==> config.mk <==
export PLATFORM = ihp-sg13g2
export DESIGN_NAME = shift_frame_tx_flat
export DESIGN_NICKNAME = d
export VERILOG_FILES = /design/src/rtl/shift_frame_tx_if.sv /design/src/rtl/shift_frame_tx.sv /design/src/flat_wrapper.sv
export SDC_FILE = /design/constraint.sdc
export NUM_CORES = 1
export LEC_CHECK = 0
export BUFFER_PORTS_ARGS = -buffer_cell sg13g2_buf_2
export CORE_MARGIN = 22
export CORE_UTILIZATION = 51
export DETAILED_ROUTE_END_ITERATION = 8
export GPL_ROUTABILITY_DRIVEN = 0
export GPL_TIMING_DRIVEN = 0
export PLACE_DENSITY = 0.82
export SYNTH_ARGS = -nofsm -noshare
export SYNTH_HDL_FRONTEND = slang
export SYNTH_SLANG_ARGS = --single-unit
==> constraint.sdc <==
create_clock -name clk -period 1.05 [get_ports clk]
set_input_delay 0.105 -clock clk [delete_from_list [all_inputs] [get_ports clk]]
set_output_delay 0.105 -clock clk [all_outputs]
set_load 0.01 [all_outputs]
==> src/rtl/shift_frame_tx_if.sv <==
// ---------------------------------------------------------------------------
// shift_frame_tx_if
//
// Purpose:
//   Bundles the word handshake and the framed serial line of shift_frame_tx
//   into one interface so the transmitter and its producer share a single
//   port.
//
// Signals:
//   data_in     8-bit parallel word from the upstream shift register
//   data_valid  data_in holds a word to send
//   data_ready  transmitter can accept a word this cycle
//   serial_out  framed serial line, idle high
//   busy        a frame is in progress
//   frame_done  one-cycle pulse in the first idle clock after a frame
//
// Modports:
//   master  word producer (drives data_in / data_valid)
//   slave   the transmitter (drives everything else)
// ---------------------------------------------------------------------------
interface shift_frame_tx_if;

    logic [7:0] data_in;
    logic       data_valid;
    logic       data_ready;
    logic       serial_out;
    logic       busy;
    logic       frame_done;

    // Producer side: offers words, watches the transmitter status
    modport master (
        output data_in,
        output data_valid,
        input  data_ready,
        input  serial_out,
        input  busy,
        input  frame_done
    );

    // Transmitter side: consumes words, produces the line and status
    modport slave (
        input  data_in,
        input  data_valid,
        output data_ready,
        output serial_out,
        output busy,
        output frame_done
    );

endinterface

==> src/rtl/shift_frame_tx.sv <==
// ---------------------------------------------------------------------------
// shift_frame_tx
//
// Purpose:
//   Takes an 8-bit word through a valid/ready handshake and sends it as a
//   framed serial stream: one start bit (0), eight data bits, an optional
//   even-parity bit, and one stop bit (1). Every bit is held for BIT_CYCLES
//   clocks. The line idles high.
//
// Parameters:
//   BIT_CYCLES  clocks per serial bit, 1..255
//   LSB_FIRST   1 = data bit 0 sent first, 0 = data bit 7 sent first
//
// Ports:
//   clk    single clock, all state changes on the rising edge
//   reset  asynchronous, active-low reset
//   bus    shift_frame_tx_if.slave (data_in, data_valid, data_ready,
//          serial_out, busy, frame_done)
//
// Configuration macro:
//   PARITY_EN  when defined, a PARITY bit (XOR of the eight captured data
//              bits, i.e. even parity) is inserted between DATA and STOP,
//              making a frame 11*BIT_CYCLES clocks instead of 10*BIT_CYCLES.
// ---------------------------------------------------------------------------
module shift_frame_tx #(
    parameter int BIT_CYCLES = 4,
    parameter int LSB_FIRST  = 1
) (
    input  logic             clk,
    input  logic             reset,
    shift_frame_tx_if.slave  bus
);

    // Last value of the per-bit cycle counter before a bit boundary
    localparam logic [7:0] LAST_CYCLE = 8'(BIT_CYCLES - 1);

    typedef enum logic [2:0] {
        IDLE   = 3'd0,
        START  = 3'd1,
        DATA   = 3'd2,
`ifdef PARITY_EN
        PARITY = 3'd3,
`endif
        STOP   = 3'd4
    } state_t;

    state_t     state_q,     state_d;
    logic [7:0] cycleCnt_q,  cycleCnt_d;
    logic [2:0] bitIdx_q,    bitIdx_d;
    logic [7:0] shiftReg_q,  shiftReg_d;
    logic       serialOut_q, serialOut_d;
    logic       busy_q,      busy_d;
    logic       dataReady_q, dataReady_d;
    logic       frameDone_q, frameDone_d;
`ifdef PARITY_EN
    logic       parity_q,    parity_d;
`endif

    logic bitEnd;
    logic nextDataBit;

    // A bit period ends when the cycle counter reaches its last value; with
    // BIT_CYCLES=1 this is true on every clock, so no bubbles are added.
    assign bitEnd = (cycleCnt_q == LAST_CYCLE);

    // The bit that goes on the line next is always at one end of the holding
    // register, because the register shifts toward that end after each bit.
    assign nextDataBit = (LSB_FIRST != 0) ? shiftReg_d[0] : shiftReg_d[7];

    // State register plus registered outputs. The outputs are computed from
    // the next state so they change on the same edge as the state and carry
    // no combinational path from the handshake inputs.
    always_ff @(posedge clk or negedge reset) begin
        if (!reset) begin
            state_q     <= IDLE;
            cycleCnt_q  <= '0;
            bitIdx_q    <= '0;
            shiftReg_q  <= '0;
            serialOut_q <= 1'b1;
            busy_q      <= 1'b0;
            dataReady_q <= 1'b0;
            frameDone_q <= 1'b0;
`ifdef PARITY_EN
            parity_q    <= 1'b0;
`endif
        end else begin
            state_q     <= state_d;
            cycleCnt_q  <= cycleCnt_d;
            bitIdx_q    <= bitIdx_d;
            shiftReg_q  <= shiftReg_d;
            serialOut_q <= serialOut_d;
            busy_q      <= busy_d;
            dataReady_q <= dataReady_d;
            frameDone_q <= frameDone_d;
`ifdef PARITY_EN
            parity_q    <= parity_d;
`endif
        end
    end

    // Next-state logic. The word is latched into the holding register at the
    // handshake, so later changes on data_in cannot disturb a frame. Words
    // offered while data_ready is low are simply not looked at. The cycle
    // counter restarts at every bit boundary and never passes LAST_CYCLE.
    always_comb begin
        state_d     = state_q;
        cycleCnt_d  = cycleCnt_q;
        bitIdx_d    = bitIdx_q;
        shiftReg_d  = shiftReg_q;
        frameDone_d = 1'b0;
`ifdef PARITY_EN
        parity_d    = parity_q;
`endif

        case (state_q)
            IDLE: begin
                if (bus.data_valid && dataReady_q) begin
                    shiftReg_d = bus.data_in;
`ifdef PARITY_EN
                    parity_d   = ^bus.data_in;
`endif
                    cycleCnt_d = '0;
                    bitIdx_d   = '0;
                    state_d    = START;
                end
            end

            START: begin
                if (bitEnd) begin
                    cycleCnt_d = '0;
                    bitIdx_d   = '0;
                    state_d    = DATA;
                end else begin
                    cycleCnt_d = cycleCnt_q + 8'd1;
                end
            end

            DATA: begin
                if (bitEnd) begin
                    cycleCnt_d = '0;
                    if (bitIdx_q == 3'd7) begin
`ifdef PARITY_EN
                        state_d = PARITY;
`else
                        state_d = STOP;
`endif
                    end else begin
                        bitIdx_d = bitIdx_q + 3'd1;
                        if (LSB_FIRST != 0) begin
                            shiftReg_d = {1'b0, shiftReg_q[7:1]};
                        end else begin
                            shiftReg_d = {shiftReg_q[6:0], 1'b0};
                        end
                    end
                end else begin
                    cycleCnt_d = cycleCnt_q + 8'd1;
                end
            end

`ifdef PARITY_EN
            PARITY: begin
                if (bitEnd) begin
                    cycleCnt_d = '0;
                    state_d    = STOP;
                end else begin
                    cycleCnt_d = cycleCnt_q + 8'd1;
                end
            end
`endif

            STOP: begin
                if (bitEnd) begin
                    cycleCnt_d  = '0;
                    frameDone_d = 1'b1;
                    state_d     = IDLE;
                end else begin
                    cycleCnt_d = cycleCnt_q + 8'd1;
                end
            end

            default: begin
                cycleCnt_d = '0;
                bitIdx_d   = '0;
                state_d    = IDLE;
            end
        endcase
    end

    // Output decode from the next state. data_ready rises in the first IDLE
    // clock after STOP, which lets a held data_valid be accepted in the
    // frame_done cycle and leaves exactly one idle-high clock between frames.
    always_comb begin
        busy_d      = (state_d != IDLE);
        dataReady_d = (state_d == IDLE);
        serialOut_d = 1'b1;

        case (state_d)
            START:   serialOut_d = 1'b0;
            DATA:    serialOut_d = nextDataBit;
`ifdef PARITY_EN
            PARITY:  serialOut_d = parity_d;
`endif
            default: serialOut_d = 1'b1;
        endcase
    end

    assign bus.serial_out = serialOut_q;
    assign bus.busy       = busy_q;
    assign bus.data_ready = dataReady_q;
    assign bus.frame_done = frameDone_q;

endmodule

==> src/flat_wrapper.sv <==
// flat-port wrapper written by rule: the top's interface ports become plain ports
module shift_frame_tx_flat 
#(
    parameter int BIT_CYCLES = 4,
    parameter int LSB_FIRST  = 1
)
  (clk, reset, bus_data_in, bus_data_valid, bus_data_ready, bus_serial_out, bus_busy, bus_frame_done);
  shift_frame_tx_if bus_i ();
  input  logic clk;
  input  logic reset;
  input wire logic [$bits(bus_i.data_in)-1:0] bus_data_in;
  input wire logic [$bits(bus_i.data_valid)-1:0] bus_data_valid;
  output wire logic [$bits(bus_i.data_ready)-1:0] bus_data_ready;
  output wire logic [$bits(bus_i.serial_out)-1:0] bus_serial_out;
  output wire logic [$bits(bus_i.busy)-1:0] bus_busy;
  output wire logic [$bits(bus_i.frame_done)-1:0] bus_frame_done;
  assign bus_i.data_in = bus_data_in;
  assign bus_i.data_valid = bus_data_valid;
  assign bus_data_ready = bus_i.data_ready;
  assign bus_serial_out = bus_i.serial_out;
  assign bus_busy = bus_i.busy;
  assign bus_frame_done = bus_i.frame_done;
  shift_frame_tx #(.BIT_CYCLES(BIT_CYCLES), .LSB_FIRST(LSB_FIRST)) u_core (.clk(clk), .reset(reset), .bus(bus_i));
endmodule
==> ihp-sg13g2_excerpts/config.mk <==
# Excerpt of ihp-sg13g2/config.mk
# A value set with ?= is a default, which the design's own settings replace.
export DONT_USE_CELLS += \
sg13g2_lgcp_1 \
sg13g2_sighold \
sg13g2_slgcp_1 \
sg13g2_dfrbp_2
export MIN_ROUTING_LAYER    ?= Metal2
export MAX_ROUTING_LAYER    ?= Metal5
==> ihp-sg13g2_excerpts/tech.lef <==
# Excerpt of ihp-sg13g2/lef/sg13g2_tech.lef
LAYER Metal1
  TYPE ROUTING ;
  DIRECTION HORIZONTAL ;
  PITCH 0.42 ;
  WIDTH 0.16 ;
END Metal1
LAYER Metal2
  TYPE ROUTING ;
  DIRECTION VERTICAL ;
  PITCH 0.48 ;
  WIDTH 0.20 ;
END Metal2
LAYER Metal3
  TYPE ROUTING ;
  DIRECTION HORIZONTAL ;
  PITCH 0.42 ;
  WIDTH 0.20 ;
END Metal3
LAYER Metal4
  TYPE ROUTING ;
  DIRECTION VERTICAL ;
  PITCH 0.48 ;
  WIDTH 0.20 ;
END Metal4
LAYER Metal5
  TYPE ROUTING ;
  DIRECTION HORIZONTAL ;
  PITCH 0.42 ;
  WIDTH 0.20 ;
END Metal5
# Excerpt of ihp-sg13g2/lef/sg13g2_stdcell.lef
SITE CoreSite
  CLASS CORE ;
  SIZE 0.48 BY 3.78 ;
END CoreSite
==> ihp-sg13g2_excerpts/setRC.tcl <==
# Excerpt of ihp-sg13g2/setRC.tcl
# Resistance in kohm and capacitance in pF, per um of wire. Final timing uses extracted values instead.
set_layer_rc -layer Metal2 -resistance 2.53519E-03 -capacitance 1.69121E-04
set_layer_rc -layer Metal3 -resistance 1.54329E-03 -capacitance 1.82832E-04
set_layer_rc -layer Metal4 -resistance 6.31424E-04 -capacitance 1.66454E-04
set_layer_rc -layer Metal5 -resistance 6.84051E-04 -capacitance 8.57431E-05
set_wire_rc -signal -resistance 2.07259E-03 -capacitance 1.73072E-04
set_wire_rc -clock -resistance 2.48603E-03 -capacitance 1.44812E-04
==> ihp-sg13g2_excerpts/cells.lib <==
/* An excerpt, not the whole library; the values are those that the flow read. Cells: for some kinds
   of gate, the type with the most total area after synthesis of run 1. Some cells of the worst
   setup path after layout of run 1 are included. Delay tables are given for some arcs of that path,
   cut to the rows and columns near its slews and loads. Of an arc's conditions, only those that set
   its delay on the path are kept. Everything else is left out. */
/* ihp-sg13g2/lib/sg13g2_stdcell_typ_1p20V_25C.lib */
library (sg13g2_stdcell_typ_1p20V_25C) {
  delay_model : table_lookup;
  capacitive_load_unit (1,pf);
  leakage_power_unit : "1pW";
  time_unit : "1ns";
  voltage_unit : "1V";
  input_threshold_pct_fall : 50;
  input_threshold_pct_rise : 50;
  nom_temperature : 25;
  nom_voltage : 1.2;
  output_threshold_pct_fall : 50;
  output_threshold_pct_rise : 50;
  slew_lower_threshold_pct_fall : 20;
  slew_lower_threshold_pct_rise : 20;
  slew_upper_threshold_pct_fall : 80;
  slew_upper_threshold_pct_rise : 80;
  operating_conditions (sg13g2_stdcell_typ_1p20V_25C) {
    process : 1;
    temperature : 25;
    voltage : 1.2;
  }
  lu_table_template (TIMING_DELAY_7x7ds1) {
    variable_1 : input_net_transition;
    variable_2 : total_output_net_capacitance;
  }
  cell (sg13g2_a22oi_1) {
    area : 10.8486;
    pin (Y) {
      direction : "output";
      function : "!((A1*A2)+(B1*B2))";
      max_capacitance : 0.3;
      timing () {
        related_pin : "B1";
        timing_sense : negative_unate;
        timing_type : combinational;
        when : "(A1 * !A2)";
        cell_fall (TIMING_DELAY_7x7ds1) {
          index_1 ("0.0186, 0.0966");
          index_2 ("0.001, 0.0234");
          values ( \
            "0.0392895, 0.132523", \
            "0.0650739, 0.169775" \
          );
        }
      }
    }
    pin (A1) {
      direction : "input";
      capacitance : 0.00310361;
    }
    pin (A2) {
      direction : "input";
      capacitance : 0.00309569;
    }
    pin (B1) {
      direction : "input";
      capacitance : 0.00303787;
    }
    pin (B2) {
      direction : "input";
      capacitance : 0.00301539;
    }
  }
  cell (sg13g2_buf_8) {
    area : 23.5872;
    pin (X) {
      direction : "output";
      function : "A";
      max_capacitance : 2.4;
      timing () {
        related_pin : "A";
        timing_sense : positive_unate;
        timing_type : combinational;
        cell_rise (TIMING_DELAY_7x7ds1) {
          index_1 ("0.0186, 0.0966, 0.174");
          index_2 ("0.001, 0.1872, 0.312");
          values ( \
            "0.0558704, 0.128711, 0.172578", \
            "0.0936785, 0.167695, 0.211413", \
            "0.118276, 0.194256, 0.23788" \
          );
        }
      }
    }
    pin (A) {
      direction : "input";
      capacitance : 0.00856578;
    }
  }
  cell (sg13g2_dfrbpq_1) {
    area : 48.9888;
    cell_leakage_power : 510.516;
    pin (Q) {
      direction : "output";
      function : "IQ";
      max_capacitance : 0.3;
    }
    pin (CLK) {
      direction : "input";
      capacitance : 0.00276968;
    }
    pin (D) {
      direction : "input";
      capacitance : 0.00141962;
    }
    pin (RESET_B) {
      direction : "input";
      capacitance : 0.00508666;
    }
    ff (IQ,IQN) {
      clear : "RESET_B'";
      clocked_on : "CLK";
      next_state : "D";
    }
  }
  cell (sg13g2_dfrbpq_2) {
    area : 50.8032;
    pin (Q) {
      direction : "output";
      function : "IQ";
      max_capacitance : 0.6;
      timing () {
        related_pin : "CLK";
        timing_sense : non_unate;
        timing_type : rising_edge;
        cell_fall (TIMING_DELAY_7x7ds1) {
          index_1 ("0.0186, 0.0966");
          index_2 ("0.001, 0.0468, 0.078");
          values ( \
            "0.166796, 0.229169, 0.264228", \
            "0.204373, 0.266674, 0.301771" \
          );
        }
      }
    }
    pin (CLK) {
      direction : "input";
      capacitance : 0.00277906;
    }
    pin (D) {
      direction : "input";
      capacitance : 0.00142328;
    }
    pin (RESET_B) {
      direction : "input";
      capacitance : 0.00513072;
    }
    ff (IQ,IQN) {
      clear : "RESET_B'";
      clocked_on : "CLK";
      next_state : "D";
    }
  }
  cell (sg13g2_nand4_1) {
    area : 10.8864;
    pin (Y) {
      direction : "output";
      function : "!(A*B*C*D)";
      max_capacitance : 0.3;
      timing () {
        related_pin : "A";
        timing_sense : negative_unate;
        timing_type : combinational;
        cell_fall (TIMING_DELAY_7x7ds1) {
          index_1 ("0.0966, 0.174");
          index_2 ("0.001, 0.0234, 0.039");
          values ( \
            "0.0832838, 0.269501, 0.392465", \
            "0.101703, 0.302745, 0.426483" \
          );
        }
      }
    }
    pin (A) {
      direction : "input";
      capacitance : 0.00287103;
    }
    pin (B) {
      direction : "input";
      capacitance : 0.00301034;
    }
    pin (C) {
      direction : "input";
      capacitance : 0.00302907;
    }
    pin (D) {
      direction : "input";
      capacitance : 0.00299934;
    }
  }
  cell (sg13g2_nor2_1) {
    area : 7.2576;
    cell_leakage_power : 82.9235;
    pin (Y) {
      direction : "output";
      function : "!(A+B)";
      max_capacitance : 0.3;
    }
    pin (A) {
      direction : "input";
      capacitance : 0.00304068;
    }
    pin (B) {
      direction : "input";
      capacitance : 0.00291906;
    }
  }
  cell (sg13g2_nor4_2) {
    area : 21.7728;
    pin (Y) {
      direction : "output";
      function : "!(A+B+C+D)";
      max_capacitance : 0.6;
      timing () {
        related_pin : "B";
        timing_sense : negative_unate;
        timing_type : combinational;
        cell_rise (TIMING_DELAY_7x7ds1) {
          index_1 ("0.0186, 0.0966, 0.174");
          index_2 ("0.001, 0.0468, 0.078");
          values ( \
            "0.106402, 0.381209, 0.565723", \
            "0.131772, 0.407908, 0.592791", \
            "0.148284, 0.429142, 0.614416" \
          );
        }
      }
    }
    pin (A) {
      direction : "input";
      capacitance : 0.00575888;
    }
    pin (B) {
      direction : "input";
      capacitance : 0.00571716;
    }
    pin (C) {
      direction : "input";
      capacitance : 0.00567206;
    }
    pin (D) {
      direction : "input";
      capacitance : 0.00553397;
    }
  }
  cell (sg13g2_o21ai_1) {
    area : 9.072;
    cell_leakage_power : 126.64;
    pin (Y) {
      direction : "output";
      function : "!((A1+A2)*B1)";
      max_capacitance : 0.3;
    }
    pin (A1) {
      direction : "input";
      capacitance : 0.00337155;
    }
    pin (A2) {
      direction : "input";
      capacitance : 0.0033406;
    }
    pin (B1) {
      direction : "input";
      capacitance : 0.00320963;
    }
  }
  cell (sg13g2_xor2_1) {
    area : 14.5152;
    cell_leakage_power : 184.817;
    pin (X) {
      direction : "output";
      function : "(A^B)";
      max_capacitance : 0.3;
    }
    pin (A) {
      direction : "input";
      capacitance : 0.00574527;
    }
    pin (B) {
      direction : "input";
      capacitance : 0.00513561;
    }
  }
}
Word-level counts from Yosys, hierarchy flattened:

Index checks and enable logic that the tools add are counted.

* register bits: 26
* input port bits: 11
* word-level logic and storage cells: 52

* add/subtract/negate cells: 2
* equal/unequal tests: 11
* mux-type cells: 21
* bitwise gates (word level): 1
* reduce and logical (&&, ||, !) cells: 8

Operator list (count)
* 8-bit two-way mux: 5
* 8-bit one-hot mux with 2 select lines: 2
* 3-bit two-way mux: 9
* 3-bit one-hot mux with 4 select lines: 2
* 8-bit by 1-bit adder with 8-bit output, second input constant: 1
* 8-bit by 2-bit equality test with 1-bit output, second input constant: 1
* 3-bit by 1-bit equality test with 1-bit output, second input constant: 2
* 3-bit by 2-bit equality test with 1-bit output, second input constant: 2
* 3-bit equality test, second input constant: 2
* 3-bit logical NOT: 2
* 2-bit by 1-bit inequality test with 1-bit output, second input constant: 3
* 5-bit AND reduction: 1
* 4-bit AND reduction: 1
* 3-bit by 1-bit adder with 3-bit output, second input constant: 1
* 3-bit nonzero test: 1
* 3-bit OR reduction: 1
* 1-bit two-way mux: 2
* 2-bit inequality test, second input constant: 1
* 1-bit one-hot mux with 2 select lines: 1
* 2-bit nonzero test: 1
* 1-bit logical AND: 1
* 1-bit inverter: 1

Longest topological paths before layout:

Gate-level depths: netlist of run 1.

* word-level depth: 6
* depth in mapped cells: 7
* mapped depth without buffers: 5

Worst setup path before layout of run 1:

OpenSTA, ideal clock, no wires.

* path kind: register -> register
* start: reg u_core.cycleCnt_q[5]
* end: reg u_core.shiftReg_q[1]
* setup time: 0.133 ns
* arrival time: 0.945 ns
* required time: 0.917 ns
* setup slack: -0.027 ns
* cell stages (with the launch flop): 7
* path buffers: 1
* cell sequence: dfrbpq_1 -> nor4_2 -> nand4_1 -> buf_2 -> nor3_2 -> a22oi_1 -> o21ai_1

* cells in the longest elaborated chain, start to end: 3

Ends and longest elaborated chain
* start, declared: RTL line shift_frame_tx.sv:48 `logic [7:0] cycleCnt_q, cycleCnt_d;`
* start signal, assigned: RTL line shift_frame_tx.sv:88 `cycleCnt_q <= cycleCnt_d;`
* 8-bit by 2-bit equality test with 1-bit output: RTL line shift_frame_tx.sv:64 `assign bitEnd = (cycleCnt_q == LAST_CYCLE);`
* 2-bit by 1-bit inequality test with 1-bit output (no source line)
* 4-bit AND reduction (no source line)
* end signal, assigned: RTL line shift_frame_tx.sv:90 `shiftReg_q <= shiftReg_d;`
* end, declared: RTL line shift_frame_tx.sv:50 `logic [7:0] shiftReg_q, shiftReg_d;`

Every way passes these cells.
A chain may end at the register's enable or synchronous reset.

Final worst setup path of run 1:

* start: reg u_core.cycleCnt_q[3]
* end: reg u_core.shiftReg_q[6]

The elaborated chain is that of the path after synthesis.

Use of the excerpt's cells after synthesis of run 1:

Cells by type
* dfrbpq_1: count 26, area 1273.7 µm²
* o21ai_1: count 19, area 172.4 µm²
* nor2_1: count 12, area 87.1 µm²
* xor2_1: count 6, area 87.1 µm²
* a22oi_1: count 8, area 86.8 µm²
* nand4_1: count 4, area 43.5 µm²
* nor4_2: count 1, area 21.8 µm²
* types not in the excerpt (20): count 66, area 593.3 µm²
* total: count 142, area 2365.7 µm²

Cell delays on the worst setup path of the routed design of run 1:

With extracted wires. A load is pins plus wire; the timer also models wire resistance, so a delay can differ from the table's value at that load.

* path kind: register -> register
* launch clock arrival: 0.1995 ns

Arcs
* dfrbpq_2: arc CLK -> Q, transitions rise -> fall, wire delay to the input 0.0000 ns, input slew 0.0708 ns, fanout 2, output load 0.0125 pF, arc delay 0.2076 ns
* nor4_2: arc B -> Y, transitions fall -> rise, wire delay to the input 0.0001 ns, input slew 0.0324 ns, fanout 2, output load 0.0078 pF, arc delay 0.1515 ns
* nand4_1: arc A -> Y, transitions rise -> fall, wire delay to the input 0.0001 ns, input slew 0.1275 ns, fanout 2, output load 0.0078 pF, arc delay 0.1491 ns
* buf_2: arc A -> X, transitions fall -> fall, wire delay to the input 0.0001 ns, input slew 0.1302 ns, fanout 2, output load 0.0142 pF, arc delay 0.1260 ns
* buf_8: arc A -> X, transitions fall -> fall, wire delay to the input 0.0001 ns, input slew 0.0370 ns, fanout 4, output load 0.0276 pF, arc delay 0.0811 ns
* nor3_2: arc C -> Y, transitions fall -> rise, wire delay to the input 0.0006 ns, input slew 0.0259 ns, fanout 1, output load 0.0105 pF, arc delay 0.0917 ns
* buf_8: arc A -> X, transitions rise -> rise, wire delay to the input 0.0001 ns, input slew 0.1090 ns, fanout 7, output load 0.0327 pF, arc delay 0.1101 ns
* a22oi_1: arc B1 -> Y, transitions rise -> fall, wire delay to the input 0.0004 ns, input slew 0.0327 ns, fanout 1, output load 0.0041 pF, arc delay 0.0570 ns
* o21ai_1: arc B1 -> Y, transitions fall -> rise, wire delay to the input 0.0000 ns, input slew 0.0554 ns, fanout 1, output load 0.0032 pF, arc delay 0.0459 ns

* arrival time: 1.2211 ns
* required time: 1.1330 ns
* setup slack: -0.0881 ns

==> summary.md, run 1 <==
| Metric | Value |
|---|---|
| RSZ-0062 raised after global routing | `yes` |
| Floorplan Core Area | `0.004349 sq mm` |
| Drt drc | `0` |
| Slew headroom | `90.62%` |
| First-pass GRT wire length | `6955 um` |
| First-iteration detailed-routing DRC count | `60` |
| Boundary pin count | `15` |
| Via count | `1256` |
| PD cells | `1165 mW/mm^2` |
| Metal4 wire length | `327 um` |
| Initial antenna violation count | `0` |
| Pins over their fanout limit | `0` |
| Hold Fails Final Rpt | `0` |
| CP Capture Type | `flop` |
| Setup violations, final | `16` |
| Minimum clock period | `1.138 ns` |
| Area Growth Syn to Fin | `21.55%` |
| Clk slew on worst S/H paths | `0.08 ns` |
| Final core utilization | `66.12%` |
| WL Metal2 | `2494 um` |
| Max Slew Vio Count | `0` |
| Min-delay worst type | `in2reg` |
| Die Y | `112.1 um` |
| Slowest-stage cell, CP | `dfrbpq_2` |
| CP Max Fanout | `7` |
| Hold_ws | `0.05728 ns` |
| PortBufs | `14` |
| Post-synthesis sequential area ratio | `53.84%` |
| Largest net degree at the start of global routing | `9` |
| Req. time, crit path | `1.13 ns` |
| Seq cells post-synth | `26` |
| H-tree Lvls | `2` |
| Final Skew | `0.008668 ns` |
| Worst R2R Path Depth | `8` |
| Syn Inst Count | `142` |
| VDD IR-drop max | `0.01086 V` |
| Later-pin clock latency in the skew report | `0.21 ns` |
| Root buffer cell | `buf_2` |
| Router iterations before antenna repair | `4` |
| Crit path arrival time | `1.22 ns` |
| All-Layer GR Usage | `5.067%` |
| Status | `complete, but fails checks` |
| DRT Wirelength | `4724 um` |
| Total power | `3.351 mW` |
| Metal3 usage | `7.178%` |
| GR peak layer | `Metal2` |
| Hold bufs inserted after CTS | `0` |
| Worst hold path depth | `3` |
| Routed length per instance | `24.73 um` |
| Tcrit/Tclk final | `108.4%` |
| Yosys warnings | `1` |
| FF-to-FF Start | `u_core.cycleCnt_q[3]$_DFFE_PN0P_` |
| Cell Rows | `17` |
| Crit path cell chain | `nor4_2 > nand4_1 > buf_2 > buf_8 > nor3_2 > buf_8 > a22oi_1 > o21ai_1` |
| Failing checks | `setup timing` |
| Die X | `112.1 um` |
| Startpoint types | `flop` |
| Mapped Nets | `153` |
| Synthesized area per cell | `16.66 sq um` |
| Worst path bufs/invs | `3` |
| Die ar. | `0.01257 sq mm` |
| Post-DP HPWL | `3127 um` |
| GRT overflow | `0` |
| MaxCap Viol Count | `0` |
| Hold Path End | `u_core.shiftReg_q[7]$_DFFE_PN0P_` |
| Setup ws final | `-0.08808 ns` |
| Unique masters post-synth | `27` |
| Worst min-delay path startpoint | `bus_data_in[7]` |
| Reg2Reg Setup Slack | `-0.09 ns` |
| DP Worst Slack | `-0.3052 ns` |
| Via/cell ratio | `6.576` |
| Nets | `202` |
| Clock Tree Buf Depth | `2` |
| Routed length on Metal3 | `1893 um` |
| Starting density of the core | `54.40%` |
| Num CTS Buffers | `5` |
| P_leak | `106.1 nW` |
| Final ANT Viol Nets | `0` |
| FMAX | `878.7 MHz` |
| Antenna Cells | `0` |
| Crit path top cell by count | `buf_8` |
| Metal2 Use GR | `13.56%` |
| # Taps | `0` |
| GR Util Metal4 | `0.4250%` |
| Placed cell area | `0.002551 sq mm` |
| CTS tree | `built` |
| Post-route cell area | `0.002876 sq mm` |
| Critical path type | `reg2reg` |
| Share of cells above drive strength 1 | `25.13%` |
| Mapped Area | `0.002366 sq mm` |
| # clock sinks | `26` |
| CP top delay family | `simple AND/OR/NAND/NOR gates` |
| Worst-Margin Slew | `0.2351 ns` |
| Vias in the first global route | `1184` |
| Max incr delay on CP | `0.21 ns` |
| R2R Path End | `u_core.shiftReg_q[6]$_DFFE_PN0P_` |
## routing by layer
layer / vias up / share of wire, %
Metal1: 614 / -
Metal2: 590 / 53
Metal3: 50 / 40
Metal4: 2 / 6.9
Metal5: - / 0.19
## registers in the layout, indices dropped and copies added (netlist names)
signal / cells
u_core.bitIdx_q: 3
u_core.bus.busy: 1
u_core.bus.data_ready: 1
u_core.bus.frame_done: 1
u_core.bus.serial_out: 1
u_core.cycleCnt_q: 8
u_core.shiftReg_q: 8
u_core.state_q: 3
## cell type report
type | instances | area, sq um
fillers | 228 | 1473
flip-flops and latches | 26 | 1283
multi-input cells | 100 | 1027
repair buffers | 42 | 395.5
inverters | 12 | 65.32
plain buffers | 4 | 48.99
clock buffers | 5 | 45.36
clock inverters | 2 | 10.89
## worst max path at each step
stage                                     start                                to  cells after the start  slack (ns)
2_1_floorplan  u_core.cycleCnt_q[5]$_DFFE_PN0P_   u_core.bus.serial_out$_DFF_PN1_                      5       0.002
3_3_place_gp   u_core.cycleCnt_q[5]$_DFFE_PN0P_   u_core.bus.serial_out$_DFF_PN1_                      5       -0.18
3_5_place_dp   u_core.cycleCnt_q[5]$_DFFE_PN0P_  u_core.shiftReg_q[2]$_DFFE_PN0P_                      7       -0.31
4_1_cts        u_core.cycleCnt_q[3]$_DFFE_PN0P_  u_core.shiftReg_q[3]$_DFFE_PN0P_                      8       -0.07
5_1_grt        u_core.cycleCnt_q[5]$_DFFE_PN0P_  u_core.shiftReg_q[1]$_DFFE_PN0P_                      8       -0.15
6_report       u_core.cycleCnt_q[3]$_DFFE_PN0P_  u_core.shiftReg_q[6]$_DFFE_PN0P_                      8       -0.09
## through the flow
| step | TNS (ns) | std cells |
|---|---|---|
| floorplan | 0 | 142 |
| global placement | -1.764 | 156 |
| detailed placement | -4.020 | 164 |
| CTS | -0.6351 | 184 |
| global route | -2.160 | 191 |
| finish | -0.9423 | 191 |
## cells in the mapped netlist, drive strengths merged
library cell | count | area (sq um)
nor2b | 4 | 36.29
and4 | 2 | 29.03
inv | 12 | 65.32
nand4 | 4 | 43.55
nor3 | 3 | 34.47
o21ai | 19 | 172.4
dfrbpq | 26 | 1274
xnor2 | 1 | 14.52
a22oi | 8 | 86.79
nand3b | 3 | 38.10
buf | 4 | 39.92
nand2b | 4 | 36.29
and2 | 4 | 36.29
nand3 | 7 | 63.50
or4 | 1 | 14.52
nor2 | 13 | 97.98
a21oi | 8 | 72.58
xor2 | 6 | 87.09
nand2 | 9 | 65.32
a21o | 1 | 12.70
nor4 | 2 | 32.66
and3 | 1 | 12.70
## what timing repair did
| action | 4_1_cts | 5_1_grt |
|---|---|---|
| resized for setup | 16 | 9 |
| endpoints found under the hold margin | 0 | 0 |
| setup endpoints to repair | 23 | 26 |
| setup buffers | 15 | 7 |
| pin swaps | 23 | 16 |
## power by group
group	switching, mW	internal, mW
clock network	0.203	0.102
logic	0.621	0.500
registers	0.160	1.77
## tightest hold or removal path, cell delays in order
cell and delay [ns]:
buf_2 0.06, nand2_1 0.03, o21ai_1 0.04
## cell families (layout without fill, tap and decap cells)
family,count (synthesis),count (layout),synth area share [%]
buffers and inverters,16,65,4.448
and+or+nand+nor,57,57,22.86
AOI/OAI and AO/OA,36,36,14.56
DFF,26,26,53.84
xor gates and xnor gates,7,7,4.295
## cells in the final DEF, fill, tap and decap left out, drive strengths merged, types with 4 or more instances in the layout
master,count
nand3,7
inv,14
nor2,13
dfrbpq,26
xor2,6
a22oi,8
nand2,9
buf,51
a21oi,8
nand4,4
o21ai,19
nand2b,4
and2,4
nor2b,4
No activity file was read; power rests on OpenSTA's default activity.
==> run 2, diff against run 1 <==
==> constraint.sdc (replaced) <==
create_clock -name clk -period 1.05 [get_ports clk]
set_input_delay 0.105 -clock clk [delete_from_list [all_inputs] [get_ports clk]]
set_output_delay 0.105 -clock clk [all_outputs]
set_load 0.05 [all_outputs]
==> run 2 against run 1 <==
Final area is 1.1% higher. Sequential power hardly changed. Largest cell class unchanged. Clock power hardly changed. Clock skew is 0.0011 ns higher. Routed wire length is 4.2% lower. The flow still finishes with violations (setup timing).
==> summary.md, run 2 (same netlist as run 1, synthesis figures left out) <==
| Metric | Value |
|---|---|
| Status | `complete, but fails checks` |
| Failing checks | `setup timing` |
| Final cell count without fillers | `188` |
| P_leak | `108.9 nW` |
| PortBufs | `14` |
| Initial antenna violation count | `0` |
| Worst-Margin Slew | `0.2359 ns` |
| Minimum clock period | `1.237 ns` |
| Post-route cell area | `0.002908 sq mm` |
| Crit path arrival time | `1.32 ns` |
| Most frequent cells in the layout | `26 x buf_2, 21 x dfrbpq_1, 19 x o21ai_1` |
| Largest registers | `u_core.cycleCnt_q x8, u_core.shiftReg_q x8` |
| Die X | `112.1 um` |
| Vias in the first global route | `1199` |
| Area Growth Syn to Fin | `22.93%` |
| All-Layer GR Usage | `5.191%` |
| Tcrit/Tclk final | `117.8%` |
| Pins over their fanout limit | `0` |
| Floorplan Core Area | `0.004349 sq mm` |
| Later-pin clock latency in the skew report | `0.21 ns` |
| CP Capture Type | `flop` |
| Share of cells above drive strength 1 | `29.26%` |
| Final Skew | `0.009774 ns` |
| # Taps | `0` |
| Num CTS Buffers | `5` |
| VDD IR-drop max | `0.01208 V` |
| Routed length per instance | `24.08 um` |
| Post-DP HPWL | `3071 um` |
| FMAX | `808.3 MHz` |
| Antenna Cells | `0` |
| First-pass GRT wire length | `7192 um` |
| Max incr delay on CP | `0.21 ns` |
| Die ar. | `0.01257 sq mm` |
| GRT overflow | `0` |
| Via/cell ratio | `6.287` |
| Nets | `199` |
| Setup violations, final | `17` |
| MaxCap Viol Count | `0` |
| # clock sinks | `26` |
| First-iteration detailed-routing DRC count | `113` |
| Cell Rows | `17` |
| RSZ-0062 raised after global routing | `yes` |
| Req. time, crit path | `1.13 ns` |
| PD cells | `1216 mW/mm^2` |
| Root buffer cell | `buf_2` |
| Final ANT Viol Nets | `0` |
| Clk slew on worst S/H paths | `0.07 ns` |
| H-tree Lvls | `2` |
| Min-delay worst type | `in2reg` |
| Crit path cell chain | `nor4_2 > nand4_1 > buf_2 > buf_8 > o21ai_1 > and2_1 > o21ai_1` |
| Boundary pin count | `15` |
| Die Y | `112.1 um` |
| Hold bufs inserted after CTS | `0` |
| Slowest-stage cell, CP | `dfrbpq_2` |
| Setup_tns | `-1.695 ns` |
| Setup ws final | `-0.1872 ns` |
| Hold_ws | `0.05290 ns` |
| Total power | `3.536 mW` |
| Commonest non-fill, non-tap cell in the layout | `buf_2` |
| CTS tree | `built` |
| Max Slew Vio Count | `0` |
| Drt drc | `0` |
| CP Max Fanout | `5` |
| Crit path top cell by count | `o21ai_1` |
| Clock Tree Buf Depth | `2` |
| Startpoint types | `flop` |
| DRT Wirelength | `4527 um` |
| Placed cell area | `0.002560 sq mm` |
| Router iterations before antenna repair | `4` |
| Hold Fails Final Rpt | `0` |
| Slew headroom | `90.59%` |
| Placed Instances | `164` |
| Via count | `1182` |
| Starting density of the core | `54.40%` |
| Largest net degree at the start of global routing | `9` |
| Critical path type | `reg2reg` |
[run 2: cell count changes in the layout (fill, tap and decap cells not counted)]
| cell | previous run | this run |
|---|---|---|
| nand2_1 | 7 | 8 |
| nand2_2 | 2 | 1 |
| nor2_1 | 12 | 10 |
| buf_8 | 4 | 5 |
| a21oi_2 | 2 | 5 |
| buf_1 | 20 | 15 |
| nor4_2 | 1 | 2 |
| buf_4 | 1 | 2 |
| a21oi_1 | 6 | 3 |
| nor4_1 | 1 | 0 |
| nor2_2 | 1 | 3 |
[run 2: worst paths after layout]
check | startpoint | endpoint | slack [ns] | depth (start not counted)
min reg2reg | u_core.shiftReg_q[1]$_DFFE_PN0P_ | u_core.shiftReg_q[1]$_DFFE_PN0P_ | 0.32 | 2
min in group asynchronous | reset | u_core.cycleCnt_q[5]$_DFFE_PN0P_ | 0.32 | 3
max in group asynchronous | reset | u_core.bus.frame_done$_DFF_PN0_ | 0.58 | 3
max reg2reg | u_core.cycleCnt_q[5]$_DFFE_PN0P_ | u_core.bus.serial_out$_DFF_PN1_ | -0.19 | 7
max | u_core.cycleCnt_q[5]$_DFFE_PN0P_ | u_core.bus.serial_out$_DFF_PN1_ | -0.19 | 7
min | bus_data_in[7] | u_core.shiftReg_q[7]$_DFFE_PN0P_ | 0.05 | 3
[run 2: layer usage]
layer / global-route usage (%) / wire length, um
Metal2: 14.18 / 2405
Metal3: 7.467 / 1810
Metal4: 0 / 312
Metal5: 0 / 0
[run 2: final cells by class]
type	instances	area (sq um)
fillers	209	1441
clock buffers	5	45.36
multi-input cells	100	1058
inverters	12	65.32
flip-flops and latches	26	1283
clock inverters	2	10.89
plain buffers	4	48.99
repair buffers	39	397.4
[run 2: metrics by stage]
stage               setup WS, ns  utilization [%]
floorplan               0.002280                -
global placement         -0.1951            57.53
detailed placement       -0.3022            58.87
finish                   -0.1872            66.88
global route             -0.2306            66.88
CTS                      -0.1229            64.79
[run 2: report_power, final]
group          switching [mW]  internal, mW  total (mW)
Clock                   0.203         0.102       0.304
Combinational           0.728         0.579        1.31
Sequential              0.159          1.77        1.92
Total                    1.09          2.45        3.54
[run 2: worst max-delay path, delay by kind of cell, from the launching register on]
kind / cells / cell delay (ns)
flops: 1 / 0.21
simple gates: 3 / 0.47
buf+inv: 2 / 0.22
compound gates: 2 / 0.21
[run 2: repair_timing]
item                                    CTS  global route
setup buffers                            15             2
endpoints found under the hold margin     0             0
endpoints found under the setup margin   23            24
gates cloned                              0             0
pin swaps                                21            13
resized for setup                        13            18
==> run 3, diff against run 2 <==
--- a/config.mk
+++ b/config.mk
@@ -12,6 +12,8 @@
 export GPL_ROUTABILITY_DRIVEN = 0
 export GPL_TIMING_DRIVEN = 0
 export PLACE_DENSITY = 0.82
+export SETUP_SLACK_MARGIN = 0.02
+export SKIP_CTS_REPAIR_TIMING = 1
 export SYNTH_ARGS = -nofsm -noshare
 export SYNTH_HDL_FRONTEND = slang
 export SYNTH_SLANG_ARGS = --single-unit
==> run 3 against run 2 <==
Critical path depth increased by 1. Sequential share of layout area fell by 0.35 points. Setup slack better by 0.033 ns. The run still ends with setup timing unresolved. Combinational power hardly changed. Count of clock-buffer cells in the layout is the same. Largest cell class unchanged. Via count is 5.0% higher. Final cell count up 4.3%. Hold slack improved by 0.014 ns. Routed wire length increased by 3.7%. Power is 0.52% lower. Global-route usage is 0.17 points lower.
==> summary.md, run 3 (same netlist as run 1, synthesis figures left out) <==
| Metric | Value |
|---|---|
| Minimum clock period | `1.205 ns` |
| Status | `complete, but fails checks` |
| Via count | `1241` |
| Hold Fails Final Rpt | `0` |
| Failing checks | `setup timing` |
| Clk slew on worst S/H paths | `0.07 ns` |
| Largest registers | `u_core.cycleCnt_q x8, u_core.shiftReg_q x8` |
| Area Growth Syn to Fin | `23.93%` |
| Share of cells above drive strength 1 | `26.53%` |
| Vias in the first global route | `1168` |
| Boundary pin count | `15` |
| Clock Tree Buf Depth | `2` |
| Routed length per instance | `23.94 um` |
| CP Capture Type | `flop` |
| First-iteration detailed-routing DRC count | `100` |
| P_leak | `107.0 nW` |
| Slew headroom | `90.34%` |
| Max Slew Vio Count | `0` |
| All-Layer GR Usage | `5.017%` |
| Starting density of the core | `54.40%` |
| DRT Wirelength | `4693 um` |
| Root buffer cell | `buf_2` |
| Antenna Cells | `0` |
| # Taps | `0` |
| Setup ws final | `-0.1546 ns` |
| Via/cell ratio | `6.332` |
| GR Util Metal4 | `0.07728%` |
| Final Skew | `0.01074 ns` |
| Req. time, crit path | `1.13 ns` |
| Setup violations, final | `15` |
| Num CTS Buffers | `5` |
| Fillcell total | `209` |
| Router iterations before antenna repair | `4` |
| Later-pin clock latency in the skew report | `0.21 ns` |
| Drt drc | `0` |
| Setup_tns | `-1.536 ns` |
| Pins over their fanout limit | `0` |
| Die X | `112.1 um` |
| FMAX | `830.2 MHz` |
| Die ar. | `0.01257 sq mm` |
| Floorplan Core Area | `0.004349 sq mm` |
| Total power | `3.518 mW` |
| Metal3 usage | `7.381%` |
| Metal2 Use GR | `13.41%` |
| # clock sinks | `26` |
| Most frequent cells in the layout | `27 x buf_2, 24 x buf_1, 21 x dfrbpq_1` |
| Worst-Margin Slew | `0.2421 ns` |
| Die Y | `112.1 um` |
| First-pass GRT wire length | `6840 um` |
| H-tree Lvls | `2` |
| Initial antenna violation count | `0` |
| Crit path arrival time | `1.28 ns` |
| Largest net degree at the start of global routing | `9` |
| VDD IR-drop max | `0.01045 V` |
| CTS tree | `built` |
| PortBufs | `14` |
| Cell Rows | `17` |
| GRT overflow | `0` |
| MaxCap Viol Count | `0` |
| GR peak layer | `Metal2` |
| Min-delay worst type | `in2reg` |
| Nets | `207` |
| RSZ-0062 raised after global routing | `yes` |
| Commonest non-fill, non-tap cell in the layout | `buf_2` |
| CP Max Fanout | `7` |
| Post-DP HPWL | `3078 um` |
| Startpoint types | `flop` |
| Tcrit/Tclk final | `114.7%` |
| PD cells | `1200 mW/mm^2` |
| Final ANT Viol Nets | `0` |
| Critical path type | `reg2reg` |
## run 3: cell count changes in the layout (fill, tap and decap cells not counted), sizes merged
cell	before	now
buf	48	56
## run 3: critical path, cell delays in order (launching register included)
cell,delay (ns)
dfrbpq_2,0.21
nor4_2,0.16
nand4_1,0.16
buf_2,0.13
buf_8,0.08
nor3_2,0.11
buf_8,0.11
a22oi_1,0.06
o21ai_1,0.05
## run 3: worst paths after layout
kind	from	endpoint	slack, ns	depth (start not counted)
worst max-delay path	u_core.cycleCnt_q[6]$_DFFE_PN0P_	u_core.shiftReg_q[5]$_DFFE_PN0P_	-0.15	8
worst min-delay path	bus_data_in[7]	u_core.shiftReg_q[7]$_DFFE_PN0P_	0.07	3
worst max register to register	u_core.cycleCnt_q[6]$_DFFE_PN0P_	u_core.shiftReg_q[5]$_DFFE_PN0P_	-0.15	8
worst min register to register	u_core.shiftReg_q[4]$_DFFE_PN0P_	u_core.shiftReg_q[4]$_DFFE_PN0P_	0.31	2
max in group asynchronous	reset	u_core.shiftReg_q[0]$_DFF_PN0_	0.59	3
min in group asynchronous	reset	u_core.shiftReg_q[7]$_DFFE_PN0P_	0.32	3
## run 3: per-layer routing
layer | up-vias | routed length, um
Metal5 | - | 30
Metal4 | 3 | 204
Metal3 | 29 | 1916
Metal2 | 584 | 2541
Metal1 | 625 | -
## run 3: final cells by class
type | count | area [sq um] | area share [%]
clock inverters | 2 | 10.89 | 0.3713
repair buffers | 47 | 442.7 | 15.10
multi-input cells | 100 | 1036 | 35.33
flip-flops and latches | 26 | 1283 | 43.75
clock buffers | 5 | 45.36 | 1.547
plain buffers | 4 | 48.99 | 1.671
inverters | 12 | 65.32 | 2.228
## run 3: metrics by stage
stage,cells,worst slack [ns],util [%],hold WS (ns),area [sq um]
after floorplan,142,0.01156,-,0.2006,2375
after global placement,156,-0.1755,57.53,0.2710,2502
after CTS,171,-0.3451,60.16,0.05399,2616
after global routing,196,-0.2198,67.42,0.03884,2932
after detailed placement,164,-0.3147,58.87,0.2745,2560
final,196,-0.1546,67.42,0.06710,2932
## run 3: power by group
part | switching (mW) | internal (mW)
sequential | 0.158 | 1.76
clock | 0.205 | 0.102
combinational | 0.702 | 0.586
